$ cat src/rtl/udp_rx_parser.sv
// udp_rx_parser: strips Ethernet/IPv4/UDP headers from an Avalon-ST frame
// stream and forwards the UDP payload.
//   clk, reset_n           : rising-edge clock, async active-low reset
//   in_*  / in_ready       : Avalon-ST sink, first byte on data[31:24]
//   out_* / out_ready      : Avalon-ST payload source, one register stage
//   hdr_valid + header outs: one-cycle pulse when the header fields update
//   frames_ok/dropped/runt : 16-bit wrapping frame counters
module udp_rx_parser #(
    parameter int          DATA_WIDTH      = 32,
    parameter int          ERROR_WIDTH     = 2,
    parameter logic [15:0] DST_PORT_FILTER = 16'h0000
) (
    input  logic                   clk,
    input  logic                   reset_n,
    input  logic [DATA_WIDTH-1:0]  in_data,
    input  logic                   in_valid,
    input  logic                   in_sop,
    input  logic                   in_eop,
    input  logic [1:0]             in_empty,
    input  logic [ERROR_WIDTH-1:0] in_error,
    output logic                   in_ready,
    output logic [DATA_WIDTH-1:0]  out_data,
    output logic                   out_valid,
    output logic                   out_sop,
    output logic                   out_eop,
    output logic [1:0]             out_empty,
    output logic [ERROR_WIDTH-1:0] out_error,
    input  logic                   out_ready,
    output logic                   hdr_valid,
    output logic [47:0]            src_mac,
    output logic [47:0]            dst_mac,
    output logic [31:0]            src_ip,
    output logic [31:0]            dst_ip,
    output logic [15:0]            src_port,
    output logic [15:0]            dst_port,
    output logic [15:0]            udp_length,
    output logic [15:0]            ip_total_len,
    output logic [7:0]             ttl,
    output logic [15:0]            frames_ok,
    output logic [15:0]            frames_dropped,
    output logic [15:0]            frames_runt
);
    typedef enum logic [1:0] {IDLE, HDR, PAYLOAD, DROP} state_t;
    typedef struct packed {
        logic [DATA_WIDTH-1:0]  data;
        logic                   sop;
        logic                   eop;
        logic [1:0]             empty;
        logic [ERROR_WIDTH-1:0] error;
    } beat_t;

    localparam logic [3:0] LAST_W = 4'd10;

    state_t      state, state_nxt;
    logic [3:0]  cnt, cnt_nxt;
    beat_t       ob;
    logic        first;
    logic        out_free, take, hdr_fail;
    logic        ev_w0, ev_runt, ev_drop, ev_hdr, ev_ok, ev_pay, ev_abort;
    logic [47:0] sh_dmac, sh_smac;
    logic [31:0] sh_sip, sh_dip;
    logic [15:0] sh_sport, sh_dport, sh_tlen;
    logic [7:0]  sh_ttl;

    assign out_free = !out_valid || out_ready;
    assign take     = in_valid && in_ready;

    // Field checks for the header word currently on the input.
    always_comb begin
        hdr_fail = (in_error != '0);
        case (cnt)
            4'd3: if (in_data[15:0] != 16'h0800) hdr_fail = 1'b1;
            4'd4: if (in_data[31:28] != 4'd4 || in_data[27:24] != 4'd5) hdr_fail = 1'b1;
            4'd6: if (in_data[23:16] != 8'h11) hdr_fail = 1'b1;
            4'd9: if (DST_PORT_FILTER != 16'h0 && in_data[15:0] != DST_PORT_FILTER) hdr_fail = 1'b1;
            default: ;
        endcase
    end

    // State register
    always_ff @(posedge clk or negedge reset_n) begin
        if (!reset_n) begin
            state <= IDLE;
            cnt   <= 4'd0;
        end else begin
            state <= state_nxt;
            cnt   <= cnt_nxt;
        end
    end

    // Next-state and event decode
    always_comb begin
        state_nxt = state;
        cnt_nxt   = cnt;
        ev_w0 = 1'b0; ev_runt = 1'b0; ev_drop = 1'b0; ev_hdr = 1'b0;
        ev_ok = 1'b0; ev_pay  = 1'b0; ev_abort = 1'b0;
        case (state)
            IDLE: if (take && in_sop) ev_w0 = 1'b1;
            HDR: if (take) begin
                if (in_sop) begin
                    ev_w0   = 1'b1;
                    ev_runt = 1'b1;
                end else if (cnt != LAST_W && in_eop) begin
                    ev_runt = 1'b1; state_nxt = IDLE; cnt_nxt = 4'd0;
                end else if (hdr_fail) begin
                    ev_drop = 1'b1; state_nxt = in_eop ? IDLE : DROP; cnt_nxt = 4'd0;
                end else if (cnt == LAST_W) begin
                    ev_hdr  = 1'b1;
                    ev_ok   = in_eop;
                    state_nxt = in_eop ? IDLE : PAYLOAD;
                    cnt_nxt = 4'd0;
                end else begin
                    cnt_nxt = cnt + 4'd1;
                end
            end
            PAYLOAD: begin
                // A new sop mid-payload is held off while the truncated
                // frame is closed with an error beat; IDLE then takes it.
                if (in_valid && in_sop) begin
                    if (out_free) begin
                        ev_abort = 1'b1; state_nxt = IDLE;
                    end
                end else if (take) begin
                    ev_pay = 1'b1;
                    if (in_eop) begin
                        ev_ok = 1'b1; state_nxt = IDLE;
                    end
                end
            end
            DROP: if (take) begin
                if (in_sop)      ev_w0 = 1'b1;
                else if (in_eop) state_nxt = IDLE;
            end
            default: state_nxt = IDLE;
        endcase
        if (ev_w0) begin
            if (in_eop) begin
                ev_runt = 1'b1; state_nxt = IDLE; cnt_nxt = 4'd0;
            end else if (in_error != '0) begin
                ev_drop = 1'b1; state_nxt = DROP; cnt_nxt = 4'd0;
            end else begin
                state_nxt = HDR; cnt_nxt = 4'd1;
            end
        end
    end

    // Outputs: sink ready
    always_comb begin
        in_ready = out_free && !(state == PAYLOAD && in_valid && in_sop);
    end

    // Header shadow capture and publish
    always_ff @(posedge clk or negedge reset_n) begin
        if (!reset_n) begin
            sh_dmac <= '0; sh_smac <= '0; sh_sip <= '0; sh_dip <= '0;
            sh_sport <= '0; sh_dport <= '0; sh_tlen <= '0; sh_ttl <= '0;
            hdr_valid <= 1'b0;
            src_mac <= '0; dst_mac <= '0; src_ip <= '0; dst_ip <= '0;
            src_port <= '0; dst_port <= '0; udp_length <= '0;
            ip_total_len <= '0; ttl <= '0;
        end else begin
            hdr_valid <= ev_hdr;
            if (ev_w0) sh_dmac[47:32] <= in_data[15:0];
            if (state == HDR && take && !in_sop) begin
                case (cnt)
                    4'd1: sh_dmac[31:0]  <= in_data;
                    4'd2: sh_smac[47:16] <= in_data;
                    4'd3: sh_smac[15:0]  <= in_data[31:16];
                    4'd4: sh_tlen        <= in_data[15:0];
                    4'd6: sh_ttl         <= in_data[31:24];
                    4'd7: sh_sip         <= in_data;
                    4'd8: sh_dip         <= in_data;
                    4'd9: begin
                        sh_sport <= in_data[31:16];
                        sh_dport <= in_data[15:0];
                    end
                    default: ;
                endcase
            end
            if (ev_hdr) begin
                dst_mac <= sh_dmac; src_mac <= sh_smac;
                src_ip <= sh_sip; dst_ip <= sh_dip;
                src_port <= sh_sport; dst_port <= sh_dport;
                ip_total_len <= sh_tlen; ttl <= sh_ttl;
                udp_length <= in_data[31:16];
            end
        end
    end

    // Payload output register
    always_ff @(posedge clk or negedge reset_n) begin
        if (!reset_n) begin
            ob        <= '0;
            out_valid <= 1'b0;
            first     <= 1'b0;
        end else begin
            if (ev_hdr) first <= 1'b1;
            if (ev_abort) begin
                ob        <= '{data: '0, sop: 1'b0, eop: 1'b1, empty: 2'd3,
                               error: ERROR_WIDTH'(2'b10)};
                out_valid <= 1'b1;
            end else if (ev_pay) begin
                ob        <= '{data: in_data, sop: first, eop: in_eop,
                               empty: in_empty, error: in_error};
                out_valid <= 1'b1;
                first     <= 1'b0;
            end else if (out_ready) begin
                out_valid <= 1'b0;
            end
        end
    end

    assign out_data  = ob.data;
    assign out_sop   = ob.sop;
    assign out_eop   = ob.eop;
    assign out_empty = ob.empty;
    assign out_error = ob.error;

    // Frame counters
    always_ff @(posedge clk or negedge reset_n) begin
        if (!reset_n) begin
            frames_ok <= '0; frames_dropped <= '0; frames_runt <= '0;
        end else begin
            if (ev_ok)   frames_ok      <= frames_ok + 16'd1;
            if (ev_drop) frames_dropped <= frames_dropped + 16'd1;
            if (ev_runt) frames_runt    <= frames_runt + 16'd1;
        end
    end
endmodule

$ cat config.mk
export PLATFORM = ihp-sg13g2
export DESIGN_NAME = udp_rx_parser
export DESIGN_NICKNAME = d
export VERILOG_FILES = /design/src/rtl/udp_rx_parser.sv
export SDC_FILE = /design/constraint.sdc
export NUM_CORES = 1
export LEC_CHECK = 0
export ABC_AREA = 1
export BUFFER_PORTS_ARGS = -buffer_cell sg13g2_buf_2
export CAP_MARGIN = 20
export CORE_MARGIN = 20
export CORE_UTILIZATION = 38
export CTS_CLUSTER_DIAMETER = 40
export DETAILED_ROUTE_END_ITERATION = 10
export HOLD_SLACK_MARGIN = 0.1
export PLACE_DENSITY_LB_ADDON = 0.25
export SYNTH_ARGS = -nofsm -noshare
export SYNTH_HDL_FRONTEND = slang
export SYNTH_SLANG_ARGS = --single-unit
$ cat constraint.sdc
create_clock -name clk -period 2 [get_ports clk]
set_clock_uncertainty 0.05 [all_clocks]
set_input_delay 0.2 -clock clk [delete_from_list [all_inputs] [get_ports clk]]
set_output_delay 0.2 -clock clk [all_outputs]
set_load 0.1 [all_outputs]
Yosys cells after proc, flatten, opt, wreduce, memory -nomap -nowiden

Index checks and enable logic that the tools add are counted.

Register bits after elaboration: 543
Input port bits: 42
Word-level logic and storage cells: 170

Add/subtract/negate cells: 4
Eq/ne operators: 25
Mux-type cells: 77
Reduce and logical (&&, ||, !) cells: 32

Operator list:

| kind                                            | number |
|---|---|
| two-way mux 38 bit                              | 2 |
| adder 16 x 1 -> 16 bit, second input constant   | 3 |
| two-way mux 1 bit                               | 48 |
| two-way mux 2 bit                               | 16 |
| two-way mux 4 bit                               | 7 |
| != test 16 x 12 -> 1 bit, second input constant | 1 |
| AND reduction 2 bit                             | 8 |
| == test 4 x 3 -> 1 bit, second input constant   | 3 |
| == test 4 bit, second input constant            | 3 |
| != test 3 bit, second input constant            | 4 |
| != test 4 bit, second input constant            | 3 |
| logical AND 1 bit                               | 9 |
| == test 4 x 2 -> 1 bit, second input constant   | 2 |
| != test 4 x 3 -> 1 bit, second input constant   | 2 |
| != test 8 x 5 -> 1 bit, second input constant   | 1 |
| AND reduction 8 bit                             | 1 |
| nonzero test 2 bit                              | 4 |
| case mux 2 bit (3 select lines)                 | 1 |
| != test 5 bit, second input constant            | 1 |
| adder 4 x 1 -> 4 bit, second input constant     | 1 |
| == test 2 bit, second input constant            | 2 |
| == test 4 x 1 -> 1 bit, second input constant   | 1 |
| case mux 1 bit (2 select lines)                 | 2 |
| nonzero test 4 bit                              | 1 |
| 9 further kinds                                 | 12 |

Longest topological paths before layout

Gate-level depths: netlist of the first run.

Depth in word-level cells: 12
Depth in mapped cells: 15
Mapped depth without buffers: 14

Worst setup path after synthesis of the first run

No wires, ideal clock.

Kind: register to register
From: register out_valid
To: register frames_runt[15]
Library setup time: 0.122 ns
Arrival: 1.734 ns
Data required time: 1.828 ns
Path slack: 0.093 ns
Cell stages (with the launch flop): 14
Path buffers: 1
Period minus slack after synthesis: 1.907 ns
Cell sequence: dfrbpq_1 -> inv_1 -> nor2_2 -> nor2_2 -> nand3_1 -> nand2_1 -> buf_8 -> nand3_1 -> nor2b_2 -> nand2_1 -> nor2b_2 -> nand2_1 -> nand2_1 -> nand2_1

Longest elaborated chain between the ends: 8

Ends and longest elaborated chain:

| what                                                                        | RTL line | source |
|---|---|---|
| from (decl)                                                                 | 23       | `output logic out_valid,` |
| from (signal assigned)                                                      | 194      | `out_valid <= 1'b0;` |
| from (signal assigned)                                                      | 201      | `out_valid <= 1'b1;` |
| from (signal assigned)                                                      | 205      | `out_valid <= 1'b1;` |
| logical NOT 1 bit *                                                         | 65       | `assign out_free = !out_valid \|\| out_ready;` |
| logical OR 1 bit *                                                          | 65       |  |
| logical AND 1 bit *                                                         | 149      | `in_ready = out_free && !(state == PAYLOAD && in_valid && in_sop);` |
| named net in_ready                                                          | 21       | `output logic in_ready,` |
| logical AND 1 bit *                                                         | 66       | `assign take = in_valid && in_ready;` |
| logical AND 1 bit / two-way mux 1 bit (equally long branches)               | 98, 99   |  |
| two-way mux 1 bit, on equally long branches                                 | 98, 97   |  |
| case mux 1 bit (2 select lines) / two-way mux 1 bit (equally long branches) | 97, 137  |  |
| two-way mux 1 bit *                                                         | 136      | `if (ev_w0) begin` |
| to (signal assigned)                                                        | 226      | `if (ev_runt) frames_runt <= frames_runt + 16'd1;` |
| to (decl)                                                                   | 41       | `output logic [15:0] frames_runt` |

Mark *: on every way through the listed nets, which the timed path passes. The rest lies on a longest branch.
A chain may end at the register's enable or synchronous reset.

Worst setup path in the final report of the first run

From: input port in_valid
To: register sh_dmac[26]

Longest elaborated chain between the ends: 8

Ends and longest elaborated chain:

| what                             | RTL line | source |
|---|---|---|
| from (decl)                      | 16       | `input logic in_valid,` |
| logical AND 1 bit (2 in a row)   | 149      |  |
| logical NOT 1 bit                | 149      |  |
| logical AND 1 bit                | 149      |  |
| logical AND 1 bit *              | 66       |  |
| logical AND 1 bit * (2 in a row) | 164      | `if (state == HDR && take && !in_sop) begin` |
| AND reduction 2 bit (no line) *  | -        |  |
| to (signal assigned)             | 166      | `4'd1: sh_dmac[31:0] <= in_data;` |
| to (decl)                        | 60       | `logic [47:0] sh_dmac, sh_smac;` |

Mark *: on every way between the ends. The rest lies on a longest branch, timed or not.

==> results.ini, run 1 <==
[outcome]
status=finished with violations
violations=max-fanout violations

[worst_setup_path]
timing.rr.end=sh_dmac[26]
arrival_ns=2.03
reg2reg_depth=9
ff2ff_setup_slack_ns=0.25
crit_start=in_valid
cp_num_cells=10
cp_max_fo=8
path_class=in2reg
crit_chain=dlygate4sd3_1 -> buf_2 -> inv_1 -> nor4_2 -> nand2_2 -> nor3_1 -> nand2_1 -> buf_8 -> buf_2 -> o21ai_1
reg2reg_from=out_valid
cp-start-kind=input pin
path_common_cell=buf_2
required_ns=2.16
critPathSlowestCell=nand2_1
cp_top_family=simple AND/OR/NAND/NOR gates
cp-end-kind=flop
path_buf_inv=5
slowest_delay_ns=0.37
crit_end=sh_dmac[26]

[cts]
cts_inserted_buffers=121
ctsRootBufferMaster=buf_16
htree_levels=4
clock-sinks=543
insertion_delay_ns=0.35
cts_setup_buffers=0
path_clk_slew_ns=0.02
cts_tree=built
cts_max_path_buffers=3

[logic_synthesis]
ys_ff_latch=543
yosysSeqAreaShare=0.690
synth_area_um2=38500
synth_cells=1744
ys_types=27
yosys_warnings=1
syn_area_per_cell_um2=22.1
synthesis.nets=1786

[routing]
dr_total_vias=14825
drc_errors=0
detail-route-antenna-nets=0
drt_first_pass_iters=4
wire_per_inst_um=34.7
drt_iter0_drc=661
viasPerCell=5.90
wirelength_mm=87.3

[place]
dp.cells=2277
place.gp.congestion=0.567
dpl.hpwl_mm=66.0
placed_area_um2=43200
portBuffers=362

[global_route]
overflow=0
grt.total_usage=0.0875
antenna_found_initial=0
first_global_vias=16091
grt_start_max_net_pins=17
grt_first_pass_wirelength_mm=127

[power_and_ir_drop]
p_leak_uw=3.50
irDropWorstVdd_mv=15.4
pwr-share-seq=0.475
clkPwrFrac=0.425
p_int_uw=27400
power_density_nw_per_um2=686
p_sw_frac=0.212
power.switching_uw=7360
power_uw=34700
p_comb_frac=0.100

[sta]
max_freq_ghz=0.534
setup_tns_ns=0
layout_min_cycle_time_ns=1.87
relSlewSlack=0.851
drv_fanout=1
fin_crit_sh=0.936
rsz0062_at_grt=no
hold_viol=0
report.final.slew_viol_count=0
hold_ws_ns=0.172
worstMarginPinSlew_ns=0.373
setup-violations-final=0

[floorplanning]
chipWidth_um=358
die-area_um2=129000
fp.dieH_um=358
rows=83
core_area_um2=99800
top_level_ports=363
start_util=0.386
tap_cells=0

[min_path]
hp-class=in2reg

[run]
maxCapViolCount=0

[final_layout]
seq_area_um2=26600
final_cell_mix=dfrbpq_1 (543), buf_2 (394), nand2_1 (358)
syn_to_final_growth_pct=31.3
layout-drive-gt1-share=0.250
fillers=5323
antenna_cells=0
multi_input_area_um2=10600
design_area_um2=50600
design.final.nets=2471
layoutNonFillerInstCount=2514
final_common_cell=dfrbpq_1

layer usage:
layer / up-vias / GRT usage / wire length [um]
Metal5: - / 0 / 0
Metal4: 0 / 0.000363 / 798
Metal3: 95 / 0.164 / 45500
Metal2: 6997 / 0.187 / 41000
Metal1: 7733 / - / -
flip-flops by register name (all words and copies together), names as in the netlist, 32 cells and up:
name / cells
dst_ip: 32
out_data: 32
dst_mac: 48
sh_dmac: 48
src_ip: 32
sh_sip: 32
src_mac: 48
sh_dip: 32
sh_smac: 48
metrics by stage:
stage	util	setup WS, ns
final	0.507	0.129
after global routing	0.507	0.0289
after CTS	0.507	0.153
after detailed placement	0.433	0.128
after global placement	0.433	0.170
after floorplan	-	0.0933
cells by family (layout without fill, tap and decap cells):
logic type / count (synthesis) / after routing / synth area share
simple gates: 465 / 465 / 0.0926
xor+xnor: 37 / 37 / 0.0139
buf+inv: 182 / 952 / 0.0337
flops: 543 / 543 / 0.690
compound gates: 315 / 315 / 0.0745
mux: 202 / 202 / 0.0951
worst reg2reg max path: cells and delay by family (launching register included):
kind	cells	stage delay, ns
simple gates	5	0.94
buf+inv	3	0.35
flops	1	0.18
compound gates	1	0.10
timing repair:
action,in CTS,in global routing
endpoints found under the hold margin,41,0
gates resized for setup,0,0
hold buffers,29,0
synthesized netlist by cell type (all sizes together):
cell    instances  area share
nor4            2     0.00085
xnor2          29       0.011
nand2         364       0.069
nand4           8      0.0023
dfrbpq        543        0.69
nor2           45      0.0091
xor2            8      0.0030
a21oi          16      0.0038
buf            87       0.019
inv            95       0.014
nor3            6      0.0016
nand2b          1     0.00024
mux2          202       0.095
nor2b          19      0.0048
nand3          20      0.0047
o21ai         292       0.069
a22oi           7      0.0020
worst min-delay path by stage:
stage                    endpoint     startpoint  cells past startpoint
detailed placement  frames_ok[15]  frames_ok[15]                      1
CTS                     out_valid      out_ready                      4
global placement    frames_ok[15]  frames_ok[15]                      1
floorplan               sh_dip[0]      sh_dip[0]                      2
global route            out_valid      out_ready                      4
finish                  out_valid      out_ready                      4
power groups by stage:
stage | combinational [uW] | clock, uW | sequential [uW]
final | 3480 | 14800 | 16500
after global routing | 3680 | 15300 | 16600
after CTS | 3500 | 14800 | 16500
after detailed placement | 3450 | 0 | 16600
after global placement | 3410 | 0 | 16600
after floorplan | 785 | 0 | 18200
area by class of cell:
cell class | instances | area share
repair buffers | 649 | 0.116
clock inverters | 55 | 0.00810
clock buffers | 153 | 0.129
inverters | 95 | 0.0110
flip-flops and latches | 543 | 0.526
multi-input cells | 1019 | 0.210
(Power assumes the default switching activity.)
==> run 2: changes to the inputs <==
--- a/config.mk
+++ b/config.mk
@@ -8,6 +8,7 @@
 export ABC_AREA = 1
 export BUFFER_PORTS_ARGS = -buffer_cell sg13g2_buf_2
 export CAP_MARGIN = 20
+export CORE_ASPECT_RATIO = 1.75
 export CORE_MARGIN = 20
 export CORE_UTILIZATION = 38
 export CTS_CLUSTER_DIAMETER = 40
==> run 2 against run 1 <==
The flow still finishes with violations (max-fanout violations). Sequential power is essentially flat. Via count grew 0.52%. Maximum frequency shrank 3.2%. Clock-buffer cell count shrank 47. Routed wire length grew 4.1%. Clock power shrank 26%. Register-to-register slack lost 0.09 ns. Combinational power is essentially flat. Hold slack gained 0.020 ns. Core utilization shrank 2.0 points.
==> results.ini, run 2 (synthesis gave the netlist of run 1 again) <==
[global_route]
grt_start_max_net_pins=17  ; unchanged
grt.total_usage=0.0903  ; +0.00282
overflow=0  ; unchanged
grt_first_pass_wirelength_mm=130  ; +2.9%
antenna_found_initial=0  ; unchanged
first_global_vias=15876  ; -1.3%

[floorplanning]
tap_cells=0  ; unchanged
chipWidth_um=281  ; -22%
top_level_ports=363  ; unchanged
start_util=0.385  ; -0.000567
die-area_um2=130000  ; +0.78%
rows=110  ; +33%
fp.dieH_um=461  ; +29%
core_area_um2=100000  ; +0.15%

[worst_setup_path]
cp-end-kind=flop
slowest_delay_ns=0.36  ; about the same
path_buf_inv=8  ; +3
cp-start-kind=input pin
required_ns=2.16  ; about the same
arrival_ns=2.10  ; +0.07 ns
reg2reg_depth=13  ; +4
critPathSlowestCell=dlygate4sd3_1
cp_max_fo=8  ; unchanged
cp_top_family=buffers and inverters
crit_chain=dlygate4sd3_1 -> buf_2 -> inv_1 -> nor4_2 -> nand2_2 -> nor2_1 -> nand3_1 -> buf_2 -> buf_2 -> buf_1 -> buf_1 -> buf_1 -> nand2_1 -> o21ai_1
path_class=in2reg
cp_num_cells=14  ; +4

[place]
dpl.hpwl_mm=71.4  ; +8.3%
place.gp.congestion=0.565  ; -0.28%
portBuffers=362  ; unchanged
placed_area_um2=43300  ; +0.29%

[cts]
path_clk_slew_ns=0.02  ; about the same
cts_setup_buffers=0  ; unchanged
ctsRootBufferMaster=buf_16
htree_levels=4  ; unchanged
insertion_delay_ns=0.33  ; -0.02 ns
cts_tree=built
clock-sinks=543  ; unchanged
cts_inserted_buffers=97  ; -20%
cts_max_path_buffers=3  ; unchanged

[sta]
fin_crit_sh=0.967  ; +0.0311
worstMarginPinSlew_ns=0.522  ; +0.149 ns
max_freq_ghz=0.517  ; -3.2%
relSlewSlack=0.792  ; -0.0596
drv_fanout=1  ; unchanged
report.final.slew_viol_count=0  ; unchanged
setup_tns_ns=0  ; unchanged
rsz0062_at_grt=no
setup-violations-final=0  ; unchanged
hold_viol=0  ; unchanged
layout_min_cycle_time_ns=1.93  ; +0.0622 ns

[power_and_ir_drop]
p_leak_uw=3.57  ; +1.9%
power_density_nw_per_um2=638  ; -7.1%
irDropWorstVdd_mv=10.5  ; -32%

[min_path]
hold_depth=3  ; -1
hp-class=in2reg

[routing]
wirelength_mm=90.8  ; +4.1%
dr_total_vias=14902  ; +0.52%
detail-route-antenna-nets=0  ; unchanged
drt_iter0_drc=724  ; +9.5%
drt_first_pass_iters=4  ; unchanged
drc_errors=0  ; unchanged
viasPerCell=6.05  ; +2.6%
wire_per_inst_um=36.9  ; +6.3%

[final_layout]
antenna_cells=0  ; unchanged
layout-drive-gt1-share=0.228  ; -0.0219
design_area_um2=48700  ; -3.9%
final_common_cell=dfrbpq_1
syn_to_final_growth_pct=26.2
final_cell_mix=dfrbpq_1 (543), buf_2 (390), nand2_1 (358)
utilization=0.487  ; -0.0204
design.final.nets=2463  ; -0.32%

[outcome]
violations=max-fanout violations
status=finished with violations

[run]
maxCapViolCount=0  ; unchanged

==> run 2: path summary, 6_finish.rpt <==
path                       slack (ns)               start                 end
min in group asynchronous        0.23             reset_n         sh_tlen[12]
hold reg to reg                  0.23  frames_dropped[15]  frames_dropped[15]
setup reg to reg                 0.16           out_valid         dst_mac[33]
max in group asynchronous        1.03             reset_n         sh_smac[41]
setup / recovery                 0.07            in_valid         dst_mac[33]
hold / removal                   0.19         in_data[30]         sh_smac[46]
==> run 2: cell type report <==
class                      instances  area (um2)
fill                            5522       51300
timing repair buffer             665        5950
multi-input combinational       1019       10600
clock buffer                     106        4680
clock inverter                    34         220
sequential                       543       26600
inverter                          95         555
==> run 2: per-stage QoR <==
step / total power [uW] / hold WS [ns] / std cells / setup WS (ns)
floorplan: 19000 / 0.218 / 1744 / 0.0933
global placement: 20000 / 0.223 / 2291 / 0.112
detailed placement: 20100 / 0.226 / 2295 / -0.0694
CTS: 31100 / 0.138 / 2462 / 0.0320
global route: 31800 / 0.156 / 2462 / 0.000931
finish: 31000 / 0.192 / 2462 / 0.0665
==> run 2: per-layer routing <==
layer / vias to the layer above / wire, um / share of wire / global-route usage
Metal1: 7677 / - / - / -
Metal5: - / 0 / 0 / 0
Metal3: 144 / 40200 / 0.44 / 0.142
Metal2: 7081 / 49700 / 0.55 / 0.226
Metal4: 0 / 872 / 0.0096 / 0
==> run 2: where the power goes <==
group | total, uW | internal [uW] | switching (uW)
Combinational | 3500 | 731 | 2770
Clock | 11000 | 7540 | 3490
Sequential | 16500 | 16100 | 421
==> run 2: tightest hold or removal path, delay by kind of cell <==
| kind | cells | cell delay (ns) |
|---|---|---|
| AO/OA/AOI/OAI | 1 | 0.09 |
| buffers and inverters | 2 | 0.23 |
==> run 2: what timing repair did <==
action | 4_1_cts | 5_1_grt
hold endpoints to repair | 33 | 0
resized for setup | 0 | 3
setup endpoints to repair | 0 | 21
hold buffers | 27 | 0
==> run 3: changes to the inputs <==
--- a/config.mk
+++ b/config.mk
@@ -11,6 +11,7 @@
 export CORE_ASPECT_RATIO = 1.75
 export CORE_MARGIN = 20
 export CORE_UTILIZATION = 38
+export CTS_BUF_LIST = sg13g2_buf_8
 export CTS_CLUSTER_DIAMETER = 40
 export DETAILED_ROUTE_END_ITERATION = 10
 export HOLD_SLACK_MARGIN = 0.1
==> run 3 against run 2 <==
The flow still finishes with violations (max-fanout violations). Routed wire length down 0.15%. Worst setup slack better by 0.058 ns. Maximum frequency up 3.1%. Global-route usage about the same. Design area down 4.5%. Via count up 0.13%. Sequential power about the same. Hold slack worse by 0.037 ns. Sequential cell count unchanged. Sequential share of layout area up 2.6 points. Core utilization down 2.2 points. Critical path type unchanged. Critical endpoint unchanged.
==> results.ini, run 3 (synthesis gave the netlist of run 1 again) <==
[global_route]
grt_start_max_net_pins=17  ; unchanged
first_global_vias=15896  ; +0.13%
overflow=0  ; unchanged
antenna_found_initial=0  ; unchanged
grt_first_pass_wirelength_mm=130  ; -0.16%
grt.total_usage=0.0901  ; -0.000132

[final_layout]
final_cell_mix=dfrbpq_1 (543), buf_2 (389), nand2_1 (358)
antenna_cells=0  ; unchanged
design_area_um2=46500  ; -4.5%
design.final.nets=2464  ; +0.041%
layoutNonFillerInstCount=2463  ; +0.041%
final_common_cell=dfrbpq_1
layout-drive-gt1-share=0.228  ; about the same
syn_to_final_growth_pct=20.5
fillers=5699  ; +3.2%

[min_path]
hp-class=in2reg
hp-start=in_data[30]

[worst_setup_path]
path_common_cell=nand2_1
path_buf_inv=8  ; unchanged
arrival_ns=2.06  ; -0.04 ns
critPathSlowestCell=dlygate4sd3_1
timing.rr.end=dst_mac[33]
cp-end-kind=flop
cp_max_fo=8  ; unchanged
ff2ff_setup_slack_ns=0.20  ; +0.04 ns
crit_chain=dlygate4sd3_1 -> buf_2 -> inv_2 -> nand2_1 -> nor2_1 -> nand2_1 -> nand2_1 -> nand2_1 -> nand2_1 -> nand3_1 -> buf_4 -> buf_2 -> buf_1 -> buf_1 -> buf_1 -> nand2_1 -> o21ai_1
crit_end=dst_mac[33]
reg2reg_from=out_valid
cp_top_family=buffers and inverters
cp-start-kind=input pin
cp_num_cells=17  ; +3
required_ns=2.18  ; +0.02 ns
slowest_delay_ns=0.36  ; about the same
reg2reg_depth=13  ; unchanged
path_class=in2reg
crit_start=in_data[25]

[run]
maxCapViolCount=0  ; unchanged

[place]
placed_area_um2=43300  ; unchanged
portBuffers=362  ; unchanged
place.gp.congestion=0.565  ; unchanged
dpl.hpwl_mm=71.4  ; unchanged
place_ws_ns=-0.0694  ; unchanged
dp.cells=2295  ; unchanged

[cts]
cts_max_path_buffers=3  ; unchanged
path_clk_slew_ns=0.03  ; about the same
htree_levels=4  ; unchanged
ctsRootBufferMaster=buf_8
insertion_delay_ns=0.35  ; +0.02 ns
cts_inserted_buffers=97  ; unchanged
clock-sinks=543  ; unchanged
cts_tree=built

[routing]
viasPerCell=6.06  ; about the same
drc_errors=0  ; unchanged
wirelength_mm=90.7  ; -0.15%
dr_wl_metal3_mm=40.3  ; +0.18%
wl_metal2_mm=49.7  ; -0.13%
dr_total_vias=14922  ; +0.13%
wire_per_inst_um=36.8  ; -0.19%
top_layer=Metal4
drt_first_pass_iters=4  ; unchanged
detail-route-antenna-nets=0  ; unchanged
drt_iter0_drc=623  ; -14%
wl_metal4_um=725  ; -17%

[power_and_ir_drop]
power_density_nw_per_um2=575  ; -9.8%
irDropWorstVdd_mv=28.6  ; +170%
p_leak_uw=3.64  ; +1.8%
power_uw=26700  ; -14%

[sta]
fin_crit_sh=0.938  ; -0.0292
relSlewSlack=0.789  ; -0.00269
setup-violations-final=0  ; unchanged
drv_fanout=1  ; unchanged
hold_viol=0  ; unchanged
rsz0062_at_grt=no
worst_slack_ns=0.125  ; +0.0584 ns
report.final.slew_viol_count=0  ; unchanged
setup_tns_ns=0  ; unchanged
layout_min_cycle_time_ns=1.88  ; -0.0584 ns
worstMarginPinSlew_ns=0.529  ; +0.00674 ns
max_freq_ghz=0.533  ; +3.1%

[floorplanning]
top_level_ports=363  ; unchanged
rows=110  ; unchanged
core_area_um2=100000  ; unchanged
fp.dieH_um=461  ; unchanged
die-area_um2=130000  ; unchanged
start_util=0.385  ; unchanged
tap_cells=0  ; unchanged
chipWidth_um=281  ; unchanged

[outcome]
status=finished with violations
violations=max-fanout violations

## run 3: changes by cell type in the layout (fill, tap and decap cells not counted)
cell / change
inv_4: +2
buf_8: +97
buf_16: -100
inv_8: +1
buf_4: +1
buf_1: +1
buf_2: -1
## run 3: final cells by class
class / count / area [um2] / share of cell area
clock buffer: 103 / 2430 / 0.0523
clock inverter: 37 / 259 / 0.00559
inverter: 95 / 555 / 0.0120
multi-input combinational: 1019 / 10600 / 0.229
sequential: 543 / 26600 / 0.573
timing repair buffer: 666 / 5970 / 0.128
## run 3: routing by layer
layer   GRT usage  up-vias
Metal5          0        -
Metal4          0        0
Metal3      0.142      124
Metal2      0.226     7119
Metal1          -     7679
## run 3: where the power goes
group	total (uW)	internal [uW]	switching, uW
sequential	16500	16000	422
clock	6760	3870	2880
combinational	3510	732	2770
## run 3: how the worst min path moves through the flow
stage | endpoint | slack [ns] | depth (start not counted)
6_report | sh_smac[46] | 0.16 | 3
5_1_grt | sh_sip[30] | 0.12 | 3
4_1_cts | sh_ttl[6] | 0.12 | 3
3_5_place_dp | frames_dropped[15] | 0.23 | 1
3_3_place_gp | frames_ok[15] | 0.22 | 1
2_1_floorplan | sh_dip[0] | 0.22 | 2
## run 3: worst register-to-register path, delay by kind of cell (launching register included)
| kind | cells | stage delay [ns] |
|---|---|---|
| buf+inv | 6 | 0.77 |
| simple gates | 6 | 0.63 |
| flops | 1 | 0.19 |
| compound gates | 1 | 0.05 |
## run 3: timing repair
item,CTS,global route
setup endpoints to repair,0,19
hold buffers,27,0
setup buffers,0,1
resized for setup,0,4
hold endpoints to repair,33,0
## run 3: stage by stage
step	utilization	hold WS [ns]
2_1_floorplan	-	0.218
3_3_place_gp	0.433	0.223
3_5_place_dp	0.433	0.226
4_1_cts	0.464	0.122
5_1_grt	0.465	0.124
6_report	0.465	0.155
